## config.mk

```make
export PLATFORM = ihp-sg13g2
export DESIGN_NAME = imem_fetch_ctrl_flat
export DESIGN_NICKNAME = d
export VERILOG_FILES = /design/src/rtl/imem_fetch_ctrl_if.sv /design/src/rtl/imem_fetch_ctrl.sv /design/src/flat_wrapper.sv
export SDC_FILE = /design/constraint.sdc
export NUM_CORES = 1
export LEC_CHECK = 0
export BUFFER_PORTS_ARGS = -buffer_cell sg13g2_buf_2
export CAP_MARGIN = 40
export CORE_MARGIN = 24
export CORE_UTILIZATION = 44
export CTS_CLUSTER_SIZE = 4
export DETAILED_ROUTE_END_ITERATION = 10
export HOLD_SLACK_MARGIN = 0.12
export PLACE_DENSITY = 0.82
export SYNTH_ARGS = -nofsm -noshare
export SYNTH_HDL_FRONTEND = slang
export SYNTH_SLANG_ARGS = --single-unit
```

## constraint.sdc

```tcl
create_clock -name clk -period 1.69 [get_ports clk]
set_input_delay 0.0845 -clock clk [delete_from_list [all_inputs] [get_ports clk]]
set_output_delay 0.0845 -clock clk [all_outputs]
set_load 0.005 [all_outputs]
```

## src/rtl/imem_fetch_ctrl_if.sv

```systemverilog
// rtl/imem_fetch_ctrl_if.sv - program-load stream, instruction memory port and fetch-output bundle
interface imem_fetch_ctrl_if #(
  parameter int AW = 5
);
  // program-load stream
  logic          ld_valid;
  logic          ld_ready;
  logic [31:0]   ld_data;
  logic          ld_last;
  // instruction memory write and read ports
  logic          mem_we;
  logic [AW-1:0] mem_waddr;
  logic [31:0]   mem_wdata;
  logic [31:0]   mem_addr;
  logic [31:0]   mem_instr;
  // run control
  logic          start;
  logic          redirect;
  logic [31:0]   redirect_pc;
  logic          halted;
  logic          err;
  // fetched-instruction handshake to decode
  logic          if_valid;
  logic          if_ready;
  logic [31:0]   if_instr;
  logic [31:0]   if_pc;

  // fetch controller side
  modport master (
    input  ld_valid, ld_data, ld_last, mem_instr, start, redirect, redirect_pc, if_ready,
    output ld_ready, mem_we, mem_waddr, mem_wdata, mem_addr, halted, err, if_valid, if_instr, if_pc
  );

  // loader / memory / decode side
  modport slave (
    output ld_valid, ld_data, ld_last, mem_instr, start, redirect, redirect_pc, if_ready,
    input  ld_ready, mem_we, mem_waddr, mem_wdata, mem_addr, halted, err, if_valid, if_instr, if_pc
  );
endinterface

```

## src/rtl/imem_fetch_ctrl.sv

```systemverilog
// rtl/imem_fetch_ctrl.sv - instruction memory loader and in-order fetch controller
module imem_fetch_ctrl #(
  parameter int          DEPTH      = 32,
  parameter logic [31:0] HALT_INSTR = 32'h00000073
) (
  input logic               clk,
  input logic               rst_n,
  imem_fetch_ctrl_if.master bus
);
  localparam int            AW       = $clog2(DEPTH);
  localparam logic [31:0]   DEPTH_W  = 32'(DEPTH);
  localparam logic [AW-1:0] LAST_IDX = AW'(DEPTH - 1);
  localparam logic [AW-1:0] ONE      = AW'(1);

  typedef enum logic [2:0] {IDLE, LOAD, READY, RUN, HALT} state_t;

  state_t        state;
  logic [AW-1:0] ld_cnt;
  logic [AW-1:0] pc;
  logic          if_valid_q;
  logic [31:0]   if_instr_q;
  logic [31:0]   if_pc_q;
  logic          halted_q;
  logic          err_q;
  logic          beat;

  assign bus.ld_ready  = (state == IDLE) || (state == LOAD);
  assign beat          = bus.ld_valid && bus.ld_ready;
  // a beat presented while reset is low must not reach the memory
  assign bus.mem_we    = beat && rst_n;
  assign bus.mem_waddr = ld_cnt;
  assign bus.mem_wdata = bus.ld_data;
  assign bus.mem_addr  = (state == RUN) ? {{(32-AW){1'b0}}, pc} : 32'd0;

  assign bus.if_valid  = if_valid_q;
  assign bus.if_instr  = if_instr_q;
  assign bus.if_pc     = if_pc_q;
  assign bus.halted    = halted_q;
  assign bus.err       = err_q;

  // load / run / halt sequencing with all fetch outputs registered
  always_ff @(posedge clk) begin
    if (!rst_n) begin
      state      <= IDLE;
      ld_cnt     <= '0;
      pc         <= '0;
      if_valid_q <= 1'b0;
      if_instr_q <= '0;
      if_pc_q    <= '0;
      halted_q   <= 1'b0;
      err_q      <= 1'b0;
    end else begin
      case (state)
        IDLE: begin
          // start wins over a simultaneous first beat; that beat still lands in memory
          if (bus.start) begin
            state <= RUN;
            pc    <= '0;
          end else if (beat) begin
            ld_cnt <= ld_cnt + ONE;
            state  <= (bus.ld_last || ld_cnt == LAST_IDX) ? READY : LOAD;
          end
        end
        LOAD: begin
          if (beat) begin
            ld_cnt <= ld_cnt + ONE;
            if (bus.ld_last || ld_cnt == LAST_IDX) state <= READY;
          end
        end
        READY: begin
          if (bus.start) begin
            state <= RUN;
            pc    <= '0;
          end
        end
        RUN: begin
          if (bus.redirect) begin
            if_valid_q <= 1'b0;
            if (bus.redirect_pc >= DEPTH_W) begin
              state    <= HALT;
              halted_q <= 1'b1;
              err_q    <= 1'b1;
            end else begin
              pc <= bus.redirect_pc[AW-1:0];
            end
          end else if (if_valid_q && bus.if_ready && if_instr_q == HALT_INSTR) begin
            state      <= HALT;
            halted_q   <= 1'b1;
            if_valid_q <= 1'b0;
          end else if (!if_valid_q || bus.if_ready) begin
            if_instr_q <= bus.mem_instr;
            if_pc_q    <= {{(32-AW){1'b0}}, pc};
            if_valid_q <= 1'b1;
            pc         <= pc + ONE;
          end
        end
        HALT: begin
          halted_q   <= 1'b1;
          if_valid_q <= 1'b0;
        end
        default: state <= IDLE;
      endcase
    end
  end
endmodule

```

## src/flat_wrapper.sv

```systemverilog
// flat-port wrapper written by rule: the top's interface ports become plain ports
module imem_fetch_ctrl_flat 
#(
  parameter int          DEPTH      = 32,
  parameter logic [31:0] HALT_INSTR = 32'h00000073
)
  (clk, rst_n, bus_ld_valid, bus_ld_data, bus_ld_last, bus_mem_instr, bus_start, bus_redirect, bus_redirect_pc, bus_if_ready, bus_ld_ready, bus_mem_we, bus_mem_waddr, bus_mem_wdata, bus_mem_addr, bus_halted, bus_err, bus_if_valid, bus_if_instr, bus_if_pc);
  imem_fetch_ctrl_if #(.AW((5))) bus_i ();
  input logic clk;
  input logic rst_n;
  input wire logic [$bits(bus_i.ld_valid)-1:0] bus_ld_valid;
  input wire logic [$bits(bus_i.ld_data)-1:0] bus_ld_data;
  input wire logic [$bits(bus_i.ld_last)-1:0] bus_ld_last;
  input wire logic [$bits(bus_i.mem_instr)-1:0] bus_mem_instr;
  input wire logic [$bits(bus_i.start)-1:0] bus_start;
  input wire logic [$bits(bus_i.redirect)-1:0] bus_redirect;
  input wire logic [$bits(bus_i.redirect_pc)-1:0] bus_redirect_pc;
  input wire logic [$bits(bus_i.if_ready)-1:0] bus_if_ready;
  output wire logic [$bits(bus_i.ld_ready)-1:0] bus_ld_ready;
  output wire logic [$bits(bus_i.mem_we)-1:0] bus_mem_we;
  output wire logic [$bits(bus_i.mem_waddr)-1:0] bus_mem_waddr;
  output wire logic [$bits(bus_i.mem_wdata)-1:0] bus_mem_wdata;
  output wire logic [$bits(bus_i.mem_addr)-1:0] bus_mem_addr;
  output wire logic [$bits(bus_i.halted)-1:0] bus_halted;
  output wire logic [$bits(bus_i.err)-1:0] bus_err;
  output wire logic [$bits(bus_i.if_valid)-1:0] bus_if_valid;
  output wire logic [$bits(bus_i.if_instr)-1:0] bus_if_instr;
  output wire logic [$bits(bus_i.if_pc)-1:0] bus_if_pc;
  assign bus_i.ld_valid = bus_ld_valid;
  assign bus_i.ld_data = bus_ld_data;
  assign bus_i.ld_last = bus_ld_last;
  assign bus_i.mem_instr = bus_mem_instr;
  assign bus_i.start = bus_start;
  assign bus_i.redirect = bus_redirect;
  assign bus_i.redirect_pc = bus_redirect_pc;
  assign bus_i.if_ready = bus_if_ready;
  assign bus_ld_ready = bus_i.ld_ready;
  assign bus_mem_we = bus_i.mem_we;
  assign bus_mem_waddr = bus_i.mem_waddr;
  assign bus_mem_wdata = bus_i.mem_wdata;
  assign bus_mem_addr = bus_i.mem_addr;
  assign bus_halted = bus_i.halted;
  assign bus_err = bus_i.err;
  assign bus_if_valid = bus_i.if_valid;
  assign bus_if_instr = bus_i.if_instr;
  assign bus_if_pc = bus_i.if_pc;
  imem_fetch_ctrl #(.DEPTH(DEPTH), .HALT_INSTR(HALT_INSTR)) u_core (.clk(clk), .rst_n(rst_n), .bus(bus_i));
endmodule
```

Yosys cells after proc, flatten, opt, wreduce, memory -nomap -nowiden --
Cells that the tools add are included.
Cells by class: $lt $le $gt $ge 1, equality and inequality tests 18, add/subtract/negate cells 2, bitwise operators 3, multiplexer cells 28, reductions and logical operators 20
Operators by type and width (number):
- 5-bit 2-to-1 mux | 8
- 32-bit by 7-bit == test with 1-bit output (second input constant) | 1
- 32-bit by 6-bit >= comparator with 1-bit output (second input constant) | 1
- 3-bit 2-to-1 mux | 8
- 5-bit case mux with 2 select lines | 2
- 3-bit != test (second input constant) | 5
- 3-bit case mux with 5 select lines | 1
- 5-bit by 1-bit adder with 5-bit output (second input constant) | 2
- 7-bit AND reduction | 1
- 3-bit by 2-bit == test with 1-bit output (second input constant) | 2
- 1-bit 2-to-1 mux | 6
- 2-bit != test (second input constant) | 3
- 3-bit AND reduction | 2
- 2-bit nonzero test | 3
- 5-bit == test (second input constant) | 1
- 5-bit AND reduction | 1
- 1-bit logical AND | 4
- 2-bit by 1-bit != test with 1-bit output (second input constant) | 2
- 4-bit != test (second input constant) | 1
- 1-bit case mux with 2 select lines | 2
- 2-bit AND reduction | 2
- 4-bit AND reduction | 1
- 3-bit by 1-bit == test with 1-bit output (second input constant) | 1
- 3-bit == test (second input constant) | 1
- other kinds (7) | 11
Word-level totals: output and inout port bits 138, flip-flop bits (word level) 53, logic and storage cells 80

Logic depth before layout (Yosys ltp) --
Gate-level depths: netlist of the first run.
depth after elaboration 6, depth in mapped cells 8, mapped depth without buffers 6

Worst setup path before layout of the first run --
No wires, ideal clock.
path kind flip-flop to flip-flop, start reg u_core.if_instr_q[18] (netlist: u_core.bus.if_instr[18]), end reg u_core.pc[2], data required time 1.563 ns, stages on the path, launching flop included 8, library setup time 0.127 ns, path buffers 1, setup slack 0.474 ns, data arrival time 1.089 ns, cell sequence dfrbpq_1 nor4_1 nand3_1 or4_1 a221oi_1 buf_2 or4_1 a21oi_2
On the way: word-level cells in the longest chain between the ends 4
RTL lines:
- start: declaration | RTL line imem_fetch_ctrl.sv:21 | logic [31:0] if_instr_q;
- start signal: assignment | RTL line imem_fetch_ctrl.sv:91 | if_instr_q <= bus.mem_instr;
- 32-bit by 7-bit == test with 1-bit output | RTL line imem_fetch_ctrl.sv:86 | end else if (if_valid_q && bus.if_ready && if_instr_q == HALT_INSTR) begin
- 1-bit logical AND | RTL line imem_fetch_ctrl.sv:86
- 3-bit != test (no source line)
- 5-bit AND reduction (no source line)
- end signal: assignment | RTL line imem_fetch_ctrl.sv:84 | pc <= bus.redirect_pc[AW-1:0];
- end signal: assignment | RTL line imem_fetch_ctrl.sv:94 | pc <= pc + ONE;
- end: declaration | RTL line imem_fetch_ctrl.sv:19 | logic [AW-1:0] pc;
No other way between the ends. A chain may end at the register's enable or synchronous reset.

Worst setup path in the final report of the first run --
start reg u_core.if_instr_q[9] (netlist: u_core.bus.if_instr[9]), end reg u_core.pc[3]
The elaborated chain is that of the path after synthesis.

==> impl_results.md, run 1 <==
- Distinct cell type count after synthesis: 34
- CP Cell Sequence: nor4_1, nand4_1, or4_1, buf_1, a221oi_1, buf_1, or4_1, a21oi_2
- Total clock sinks: 53
- Slowest stage delay, CP: between 0.2 and 0.25 ns
- Clock Latency Late Sink: approximately 0.24 ns
- Clk slew on worst S/H paths: approximately 0.050 ns
- GRT overflow: 0
- Data arrival time of the critical path: roughly 1.7 ns
- Fillers: 665
- Setup TNS: 0 ns
- Tightest Pin Transition: between 0.2 and 0.3 ns
- Max cap viols: 0
- Most common cell in the netlist: buf_1
- Area contributors post-synth: dfrbpq_1, buf_1, a21oi_1, nand2_1, nand2b_1
- Status: complete, no violations
- Die X: roughly 160 microns
- GRT Util Overall: a little under 8%
- Most used DFF post-synth: dfrbpq_1
- IR drop worst, VDD: 4.17 mV
- Final setup fails: 0
- Tap cells: 0
- CP Launch Type: flip-flop
- HPWL Detailed: approximately 13000 microns
- Crit. Startpoint: u_core.bus.if_instr[9]
- Reg2reg start: u_core.bus.if_instr[9]
- Largest net degree at the start of global routing: 9
- Clock skew: 0.00561 ns
- Top layer in use: Metal4
- Synthesized area per cell: around 14 sq um
- Post-DR wirelength/cell: around 26 microns
- GP Congestion: ~0.62
- DRT iter0 DRCs: about 270
- Register area share after synthesis: between 40% and 50%
- Antenna viol nets, final: 0
- Die height: roughly 160 microns
- Dominant cell type by area after synthesis: dfrbpq_1
- DR DRC count: 0
- Nets: 710
- Largest delay share family, worst path: simple AND/OR/NAND/NOR gates
- RSZ-0062 raised after global routing: no
- Crit path max fanout: 8
- Post-Syn Area: 5780 sq um
- Crit end category: flip-flop
- # IOs: about 240
- Share of cells above drive strength 1: roughly 23%
- #FFs+latches synth: 53
- Starting Density: a little under half
- Vias in the first global route: 3130
- DR pass1 iterations: 4
- Hold_sp: bus_redirect_pc[2]
- Synth top cells by count: buf_1, dfrbpq_1, nand2_1
- Buffers plus inverters on the worst setup path: 2
- Metal2 wire length: around 8800 microns
- # diodes: 0
- H-tree levels: 3
- Max Slew Vio Count: 0
- Area grow syn2layout: 33.3%
- Initial antenna violation count: 0
- Kind of critical path: flip-flop to flip-flop
- Tcrit/Tclk final: between 90 and 100%
- Pwr dens: 378 nW/um^2
- Core area: around 13000 sq um
- Setup WS pre-CTS: around 0.12 ns
- Final Critical Period: 1.54 ns
- TritonCTS clock tree: built
- P_leak: 0.343 uW
- Max-fanout violation count: 0
- Class of the worst hold path: input pin to flip-flop
- Wire length on Metal4: around 290 microns
- Die ar.: between 20000 and 30000 sq um
- Via density: between 5 and 6
- PortBufs: approximately 120
- CP max-delay cell: or4_1
- Rows: 29
- Routed Wire Length: approximately 16000 microns
- Metal3 Wirelength: around 6900 microns
- Post-synthesis cell count: roughly 410
- F_max: about 0.65 GHz
- Global-route wire length before repair: around 23000 microns
- Max transition margin: roughly 90%
- Power after layout: 2910 uW
- CTS Root Cell: buf_4
- Worst setup margin: roughly 0.15 ns
- Routed via count: 3112
- CTS buffer count: 9
- Synth top area share: 44.9%
- Syn. warnings: 1
- Deepest clock path buffer count: 2
- Required @ worst endpoint: 1.81 ns
- Final hold violation count: 0
final timing paths:
path         slack, ns             end  cells after the start
min               0.15    u_core.pc[2]                      4
max               0.15    u_core.pc[3]                      8
min reg2reg       0.30  u_core.bus.err                      2
max reg2reg       0.15    u_core.pc[3]                      8
per-layer routing:
| layer | vias up | track usage, % |
|---|---|---|
| Metal2 | 1411 | 20.6 |
| Metal5 | - | 0 |
| Metal4 | 0 | 0.0859 |
| Metal3 | 84 | 12.0 |
| Metal1 | 1617 | - |
tightest hold or removal path, stage by stage:
cell and delay (ns):
buf_2 0.06, a21oi_1 0.08, or4_1 0.09, a21oi_2 0.05
power by group:
group          total (uW)  switching (uW)  internal, uW
combinational         553             282           271
clock                 482             280           202
sequential           1880            62.7          1810
layout make-up:
cell class / count / area, sq um / share of cell area [%]
inverters: 9 / 50.8 / 0.659
clock buffers: 9 / 131 / 1.69
multi-input cells: 246 / 2290 / 29.7
repair buffers: 181 / 1850 / 24.0
clock inverters: 3 / 16.3 / 0.212
tie cells: 107 / 777 / 10.1
flip-flops and latches: 53 / 2600 / 33.7
cell usage in the layout (no fill, tap or decap):
| cell type | Yosys | final |
|---|---|---|
| a21o_1 | 1 | 1 |
| a21oi_1 | 48 | 48 |
| a21oi_2 | 2 | 2 |
| a221oi_1 | 4 | 4 |
| a22oi_1 | 1 | 1 |
| and2_1 | 8 | 8 |
| and3_1 | 5 | 5 |
| and4_1 | 1 | 1 |
| and4_2 | 1 | 1 |
| buf_1 | 93 | 23 |
| buf_2 | 3 | 124 |
| buf_4 | 3 | 9 |
| dfrbpq_1 | 53 | 53 |
| dlygate4sd3_1 | 0 | 34 |
| inv_1 | 8 | 11 |
| inv_2 | 1 | 1 |
| nand2_1 | 51 | 51 |
| nand2b_1 | 40 | 40 |
| nand3_1 | 3 | 3 |
| nand3b_1 | 1 | 1 |
| nand4_1 | 6 | 6 |
| nor2_1 | 21 | 21 |
| nor2b_1 | 5 | 5 |
| nor3_1 | 6 | 6 |
| nor4_1 | 11 | 10 |
| nor4_2 | 1 | 2 |
| o21ai_1 | 15 | 15 |
| or2_1 | 3 | 3 |
| or3_1 | 1 | 1 |
| or4_1 | 4 | 4 |
| tiehi | 1 | 53 |
| tielo | 1 | 54 |
| xnor2_1 | 1 | 1 |
| xor2_1 | 6 | 6 |
flip-flops by register name, summed over array words and instances (netlist names):
signal,cells
u_core.bus.err,1
u_core.bus.halted,1
u_core.bus.if_pc,5
u_core.bus.if_instr,32
u_core.bus.mem_waddr,5
u_core.state,3
u_core.bus.if_valid,1
u_core.pc,5
kinds of logic (layout without fill, tap and decap cells):
logic type / count (synthesis) / after routing / synth area share (%)
AO/OA/AOI/OAI: 71 / 71 / 11.8
flip-flops: 53 / 53 / 44.9
buffers and inverters: 112 / 202 / 15.4
other: 2 / 107 / 0.251
XOR/XNOR: 7 / 7 / 1.76
AND/OR/NAND/NOR: 168 / 168 / 25.9
through the flow:
stage	hold WS, ns	instances	instance area (sq um)	util, %
6_report	0.148	608	7710	61.6
4_1_cts	0.133	606	7680	61.4
5_1_grt	0.144	608	7710	61.6
2_1_floorplan	0.166	518	6540	-
3_5_place_dp	0.169	560	6980	55.8
3_3_place_gp	0.169	560	6980	55.8
what timing repair did:
| item | CTS | global route |
|---|---|---|
| setup endpoints to repair | 0 | 17 |
| resized for setup | 0 | 1 |
| setup buffers | 0 | 2 |
| hold endpoints to repair | 37 | 0 |
| hold buffers | 34 | 0 |
No activity file was read; power rests on OpenSTA's default activity.
==> inputs of run 2 (changes only) <==
--- a/config.mk
+++ b/config.mk
@@ -5,14 +5,15 @@
 export SDC_FILE = /design/constraint.sdc
 export NUM_CORES = 1
 export LEC_CHECK = 0
+export ABC_AREA = 1
 export BUFFER_PORTS_ARGS = -buffer_cell sg13g2_buf_2
 export CAP_MARGIN = 40
 export CORE_MARGIN = 24
-export CORE_UTILIZATION = 44
+export CORE_UTILIZATION = 45
 export CTS_CLUSTER_SIZE = 4
 export DETAILED_ROUTE_END_ITERATION = 10
 export HOLD_SLACK_MARGIN = 0.12
-export PLACE_DENSITY = 0.82
+export PLACE_DENSITY = 0.83
 export SYNTH_ARGS = -nofsm -noshare
 export SYNTH_HDL_FRONTEND = slang
 export SYNTH_SLANG_ARGS = --single-unit
==> impl_results.md, run 2 <==
- Status: complete, no violations
- Post-Syn Area: 5820 sq um
- Capture point of the worst reg-to-reg path: u_core.bus.if_instr[27]
- Worst setup margin: 0.276 ns
- IR drop worst, VDD: just under 5 mV
- Reg2reg start: u_core.state[1]
- PortBufs: ~120
- Synthesized area per cell: ~13 sq um
- Fillers: 686
- Distinct cell type count after synthesis: 24
- Fin util: about 62%
- Register area: ~2600 sq um
- Deepest clock path buffer count: 2
- Area contributors post-synth: dfrbpq_1, buf_1, o21ai_1, a21oi_1, nor2_1
- Max-fanout violation count: 0
- Total clock sinks: 53
- Most common cell in the netlist: buf_1
- Hold_sp: bus_ld_valid
- Synth top cells by count: buf_1, inv_1, dfrbpq_1
- H-tree levels: 3
- Max Slew Vio Count: 0
- Crit path max fanout: 7
- P_leak: around 0.33 uW
- Tcrit/Tclk final: around 84%
- Die height: between 150 and 200 microns
- Max cap viols: 0
- GRT Util Overall: ~7.8%
- RSZ-0062 raised after global routing: no
- Tap cells: 0
- Placed Instances: around 600
- Rows: 29
- Initial antenna violation count: 0
- Largest net degree at the start of global routing: 9
- DR pass1 iterations: 4
- Hold Path Depth: 4
- Antenna viol nets, final: 0
- # IOs: roughly 240
- Setup WS pre-CTS: a little over 0.3 ns
- Kind of critical path: flip-flop to flip-flop
- Routed Wire Length: 15300 microns
- TritonCTS clock tree: built
- Setup TNS: 0 ns
- Die X: 162 microns
- DRT iter0 DRCs: around 250
- Syn. warnings: 1
- Post-synthesis cell count: ~460
- Max transition margin: about nine tenths
- Core area: 12400 sq um
- GRT overflow: 0
- Most frequent cells in the layout: buf_2, inv_1, tielo
- Class of the worst hold path: input pin to flip-flop
- Required @ worst endpoint: between 1.5 and 2 ns
- WHS Endpoint: u_core.bus.mem_waddr[0]
- Pwr dens: approximately 380 nW/um^2
- Post-DR wirelength/cell: about 24 microns
- CTS buffer count: 9
- Area occupied by multi-input gates: between 2000 and 2500 sq um
- Routed via count: ~3100
- GP Congestion: about 0.61
- Final hold violation count: 0
- Max reg flops: 32
- Clock skew: around 0.0049 ns
- Die ar.: roughly 26000 sq um
- CP Launch Type: flip-flop
- R2R depth: 10
- Global-route wire length before repair: roughly 22000 microns
- Nets: between 700 and 800
- Final setup fails: 0
- Data arrival time of the critical path: approximately 1.5 ns
- Clk slew on worst S/H paths: about 0.05 ns
- Final Critical Period: roughly 1.4 ns
- DR DRC count: 0
- Starting Density: 46.8%
- Tightest Pin Transition: 0.292 ns
- Clock Latency Late Sink: between 0.2 and 0.25 ns
- F_max: slightly above 0.7 GHz
- Share of cells above drive strength 1: between 20% and 30%
- Crit end category: flip-flop
- HPWL Detailed: between 10000 and 15000 microns
- Register area share after synthesis: 44.6%
- Synth top area share: 44.6%
- Dominant cell type by area after synthesis: dfrbpq_1
- Setup slack, reg-to-reg: ~0.28 ns
- # diodes: 0
- CTS Root Cell: buf_4
- #FFs+latches synth: 53
- Commonest non-fill, non-tap cell in the layout: buf_2
- Area grow syn2layout: 33.0%
- Final Non-Filler Cells: 648
- Vias in the first global route: around 3100
- Via density: approximately 4.8
- Most used DFF post-synth: dfrbpq_1
==> run 2: changes by cell type after synthesis, moves of 8 or more <==
cell | previous run | this run
nor4_1 | 11 | 2
inv_1 | 8 | 55
nand2b_1 | 40 | 5
nor2_1 | 21 | 52
nand3_1 | 3 | 17
o21ai_1 | 15 | 45
and2_1 | 8 | 0
==> run 2: cell families after synthesis <==
family                    share of synthesized area [%]
AOI/OAI and AO/OA                                  13.9
xor gates and xnor gates                          0.250
other                                             0.250
DFF                                                44.6
and+or+nand+nor                                    22.0
buffers and inverters                              18.9
==> run 2: power by group <==
| part | switching [uW] | internal (uW) |
|---|---|---|
| registers | 60.2 | 1850 |
| logic | 313 | 277 |
| clock network | 255 | 202 |
| total | 628 | 2330 |
==> run 2: area by class of cell <==
class                           instances  share of cell area, %
Multi-Input combinational cell        244                   27.2
Clock buffer                            9                   1.69
Timing Repair Buffer                  176                   23.3
Clock inverter                          3                  0.211
Sequential cell                        53                   33.6
Inverter                               56                   3.96
Tie cell                              107                   10.0
==> run 2: routing by layer <==
metal   track usage (%)  routed length [microns]  up-vias
Metal4            0.363                      526        0
Metal1                -                        -     1667
Metal5                0                        0        -
Metal2             19.7                     8110     1342
Metal3             11.9                     6650       89
==> run 2: worst max-delay path by stage <==
stage | start | slack, ns | end
floorplan | u_core.bus.if_instr[31] | 0.64 | u_core.bus.if_pc[2]
global placement | u_core.bus.if_instr[2] | 0.37 | u_core.bus.if_instr[29]
detailed placement | u_core.state[1] | 0.30 | u_core.bus.if_instr[12]
CTS | u_core.state[1] | 0.28 | u_core.bus.if_instr[12]
global route | u_core.state[1] | 0.15 | u_core.bus.if_instr[27]
finish | u_core.state[1] | 0.28 | u_core.bus.if_instr[27]
==> run 2: stage by stage <==
step	instance area, sq um	hold WS [ns]	power, uW
2_1_floorplan	6580	0.184	2300
3_3_place_gp	7050	0.169	2450
3_5_place_dp	7050	0.169	2470
4_1_cts	7730	0.140	2970
5_1_grt	7730	0.148	3110
6_report	7730	0.155	2960
==> run 2: repair_timing <==
| action | CTS | global route |
|---|---|---|
| hold endpoints to repair | 33 | 0 |
| setup buffers | 0 | 0 |
| hold buffers | 33 | 0 |
| endpoints found under the setup margin | 0 | 0 |
| gates resized for setup | 0 | 0 |
==> run 2: worst max-delay path, cell delays in order, from the launching register on <==
cell      delay (ns)
dfrbpq_1        0.23
inv_2           0.06
nor3_2          0.12
nand2_1         0.10
inv_1           0.07
nand2_2         0.08
nor2b_2         0.12
buf_1           0.14
buf_1           0.16
o21ai_1         0.08
a21oi_1         0.10
==> inputs of run 3 (changes only) <==
--- a/config.mk
+++ b/config.mk
@@ -9,11 +9,11 @@
 export BUFFER_PORTS_ARGS = -buffer_cell sg13g2_buf_2
 export CAP_MARGIN = 40
 export CORE_MARGIN = 24
-export CORE_UTILIZATION = 45
+export CORE_UTILIZATION = 40
 export CTS_CLUSTER_SIZE = 4
 export DETAILED_ROUTE_END_ITERATION = 10
 export HOLD_SLACK_MARGIN = 0.12
-export PLACE_DENSITY = 0.83
+export PLACE_DENSITY = 0.78
 export SYNTH_ARGS = -nofsm -noshare
 export SYNTH_HDL_FRONTEND = slang
 export SYNTH_SLANG_ARGS = --single-unit
==> constraint.sdc (replaced) <==
create_clock -name clk -period 1.1 [get_ports clk]
set_input_delay 0.055 -clock clk [delete_from_list [all_inputs] [get_ports clk]]
set_output_delay 0.055 -clock clk [all_outputs]
set_load 0.005 [all_outputs]
==> impl_results.md, run 3 (synthesized netlist as in run 2, its figures left out) <==
- Status: finished, violations left
- Failing checks: setup timing
- PortBufs: 122
- Share of cells above drive strength 1: ~29%
- Clk slew on worst S/H paths: roughly 0.05 ns
- Commonest non-fill, non-tap cell in the layout: buf_2
- CTS Root Cell: buf_4
- Die height: between 150 and 200 microns
- Metal3 Wirelength: 8370 microns
- Crit end category: flip-flop
- # diodes: 0
- Antenna viol nets, final: 0
- Post-DR wirelength/cell: about 25 microns
- GP Congestion: about 0.59
- Via density: approximately 4.7
- Tightest Pin Transition: just over 0.2 ns
- Global-route wire length before repair: approximately 26000 microns
- H-tree levels: 3
- Wire length on Metal4: between 500 and 600 microns
- Max cap viols: 0
- RSZ-0062 raised after global routing: yes
- Required @ worst endpoint: approximately 1.2 ns
- GRT Util Overall: under 10%
- Initial antenna violation count: 0
- Metal2 wire length: around 10000 microns
- CTS buffer count: 9
- Data arrival time of the critical path: between 1 and 1.5 ns
- Pwr dens: between 500 and 600 nW/um^2
- DR DRC count: 0
- P_leak: 0.377 uW
- HPWL Detailed: between 10000 and 15000 microns
- Area grow syn2layout: 58.8%
- Tcrit/Tclk final: 109%
- Setup TNS: -2.72 ns
- Routed Wire Length: around 19000 microns
- Crit path max fanout: 8
- Rows: 31
- Die X: roughly 170 microns
- Routed via count: roughly 3500
- GRT overflow: 0
- Max reg flops: 32
- CP Launch Type: flip-flop
- Starting Density: 41.2%
- Final Critical Period: around 1.2 ns
- Max transition margin: between 90% and 100%
- F_max: between 0.8 and 0.9 GHz
- Final setup fails: 42
- # IOs: between 200 and 250
- Clock skew: roughly 0.0062 ns
- Tap cells: 0
- IR drop worst, VDD: about 6.6 mV
- Vias in the first global route: around 3500
- Max Slew Vio Count: 0
- Most frequent cells in the layout: buf_2, buf_1, dlygate4sd3_1
- Largest net degree at the start of global routing: 9
- Power after layout: between 4000 and 5000 uW
- DRT iter0 DRCs: ~180
- Nets: roughly 860
- DR pass1 iterations: 4
- Final hold violation count: 0
- TritonCTS clock tree: built
- Core area: between 10000 and 15000 sq um
- Worst setup margin: -0.104 ns
- Kind of critical path: flip-flop to flip-flop
- Total clock sinks: 53
- Die ar.: around 28000 sq um
- Class of the worst hold path: input pin to flip-flop
- Clock Latency Late Sink: about 0.23 ns
- Deepest clock path buffer count: 2
- Max-fanout violation count: 0
run 3: repair_timing:
item | 4_1_cts | 5_1_grt
pin swaps | 10 | 13
hold buffers | 64 | 1
setup buffers | 10 | 13
endpoints found under the setup margin | 48 | 54
resized for setup | 35 | 32
endpoints found under the hold margin | 64 | 1
run 3: critical path: stages (launching register included):
cell	delay (ns)
dfrbpq_1	0.19
nor2_1	0.06
nand2_1	0.08
nor2_1	0.08
nand2_1	0.08
nor2b_2	0.07
nand2_2	0.06
nand2_2	0.05
nor2b_2	0.07
buf_8	0.11
buf_16	0.08
o21ai_1	0.10
a21oi_1	0.06
run 3: routing by layer:
layer   vias to the layer above  part of all wire (%)  GRT usage (%)
Metal2                     1546                    53           20.5
Metal1                     1881                     -              -
Metal5                        -                     0              0
Metal3                       96                    45           13.1
Metal4                        0                   2.7              0
run 3: area by class of cell:
cell class | instances | area (sq um)
multi-input cells | 244 | 2250
repair buffers | 281 | 3140
tie cells | 107 | 777
flip-flops and latches | 53 | 2610
clock buffers | 9 | 131
inverters | 56 | 314
clock inverters | 3 | 16.3
fillers | 722 | 4880
run 3: stage by stage:
step | worst slack, ns | cell area [sq um] | util [%] | instances | hold slack (ns)
5_1_grt | -0.196 | 9240 | 65.4 | 753 | 0.137
2_1_floorplan | 0.0485 | 6580 | - | 561 | 0.154
4_1_cts | -0.0800 | 9010 | 63.8 | 741 | -0.00374
3_3_place_gp | -0.0801 | 7560 | 53.5 | 657 | 0.110
6_report | -0.104 | 9240 | 65.4 | 753 | 0.147
3_5_place_dp | -0.144 | 7560 | 53.5 | 657 | 0.110
run 3: worst paths after layout:
check / startpoint / end / slack, ns / cells after the start
max: u_core.bus.if_instr[10] / u_core.bus.if_instr[14] / -0.10 / 12
min: bus_ld_valid / u_core.bus.mem_waddr[0] / 0.15 / 4
max reg2reg: u_core.bus.if_instr[10] / u_core.bus.if_instr[14] / -0.10 / 12
min reg2reg: u_core.bus.err / u_core.bus.err / 0.31 / 2
run 3: power breakdown:
part           switching, uW  internal (uW)  total, uW
clock                    400            310        710
combinational            622            647       1270
sequential              66.7           2850       2920
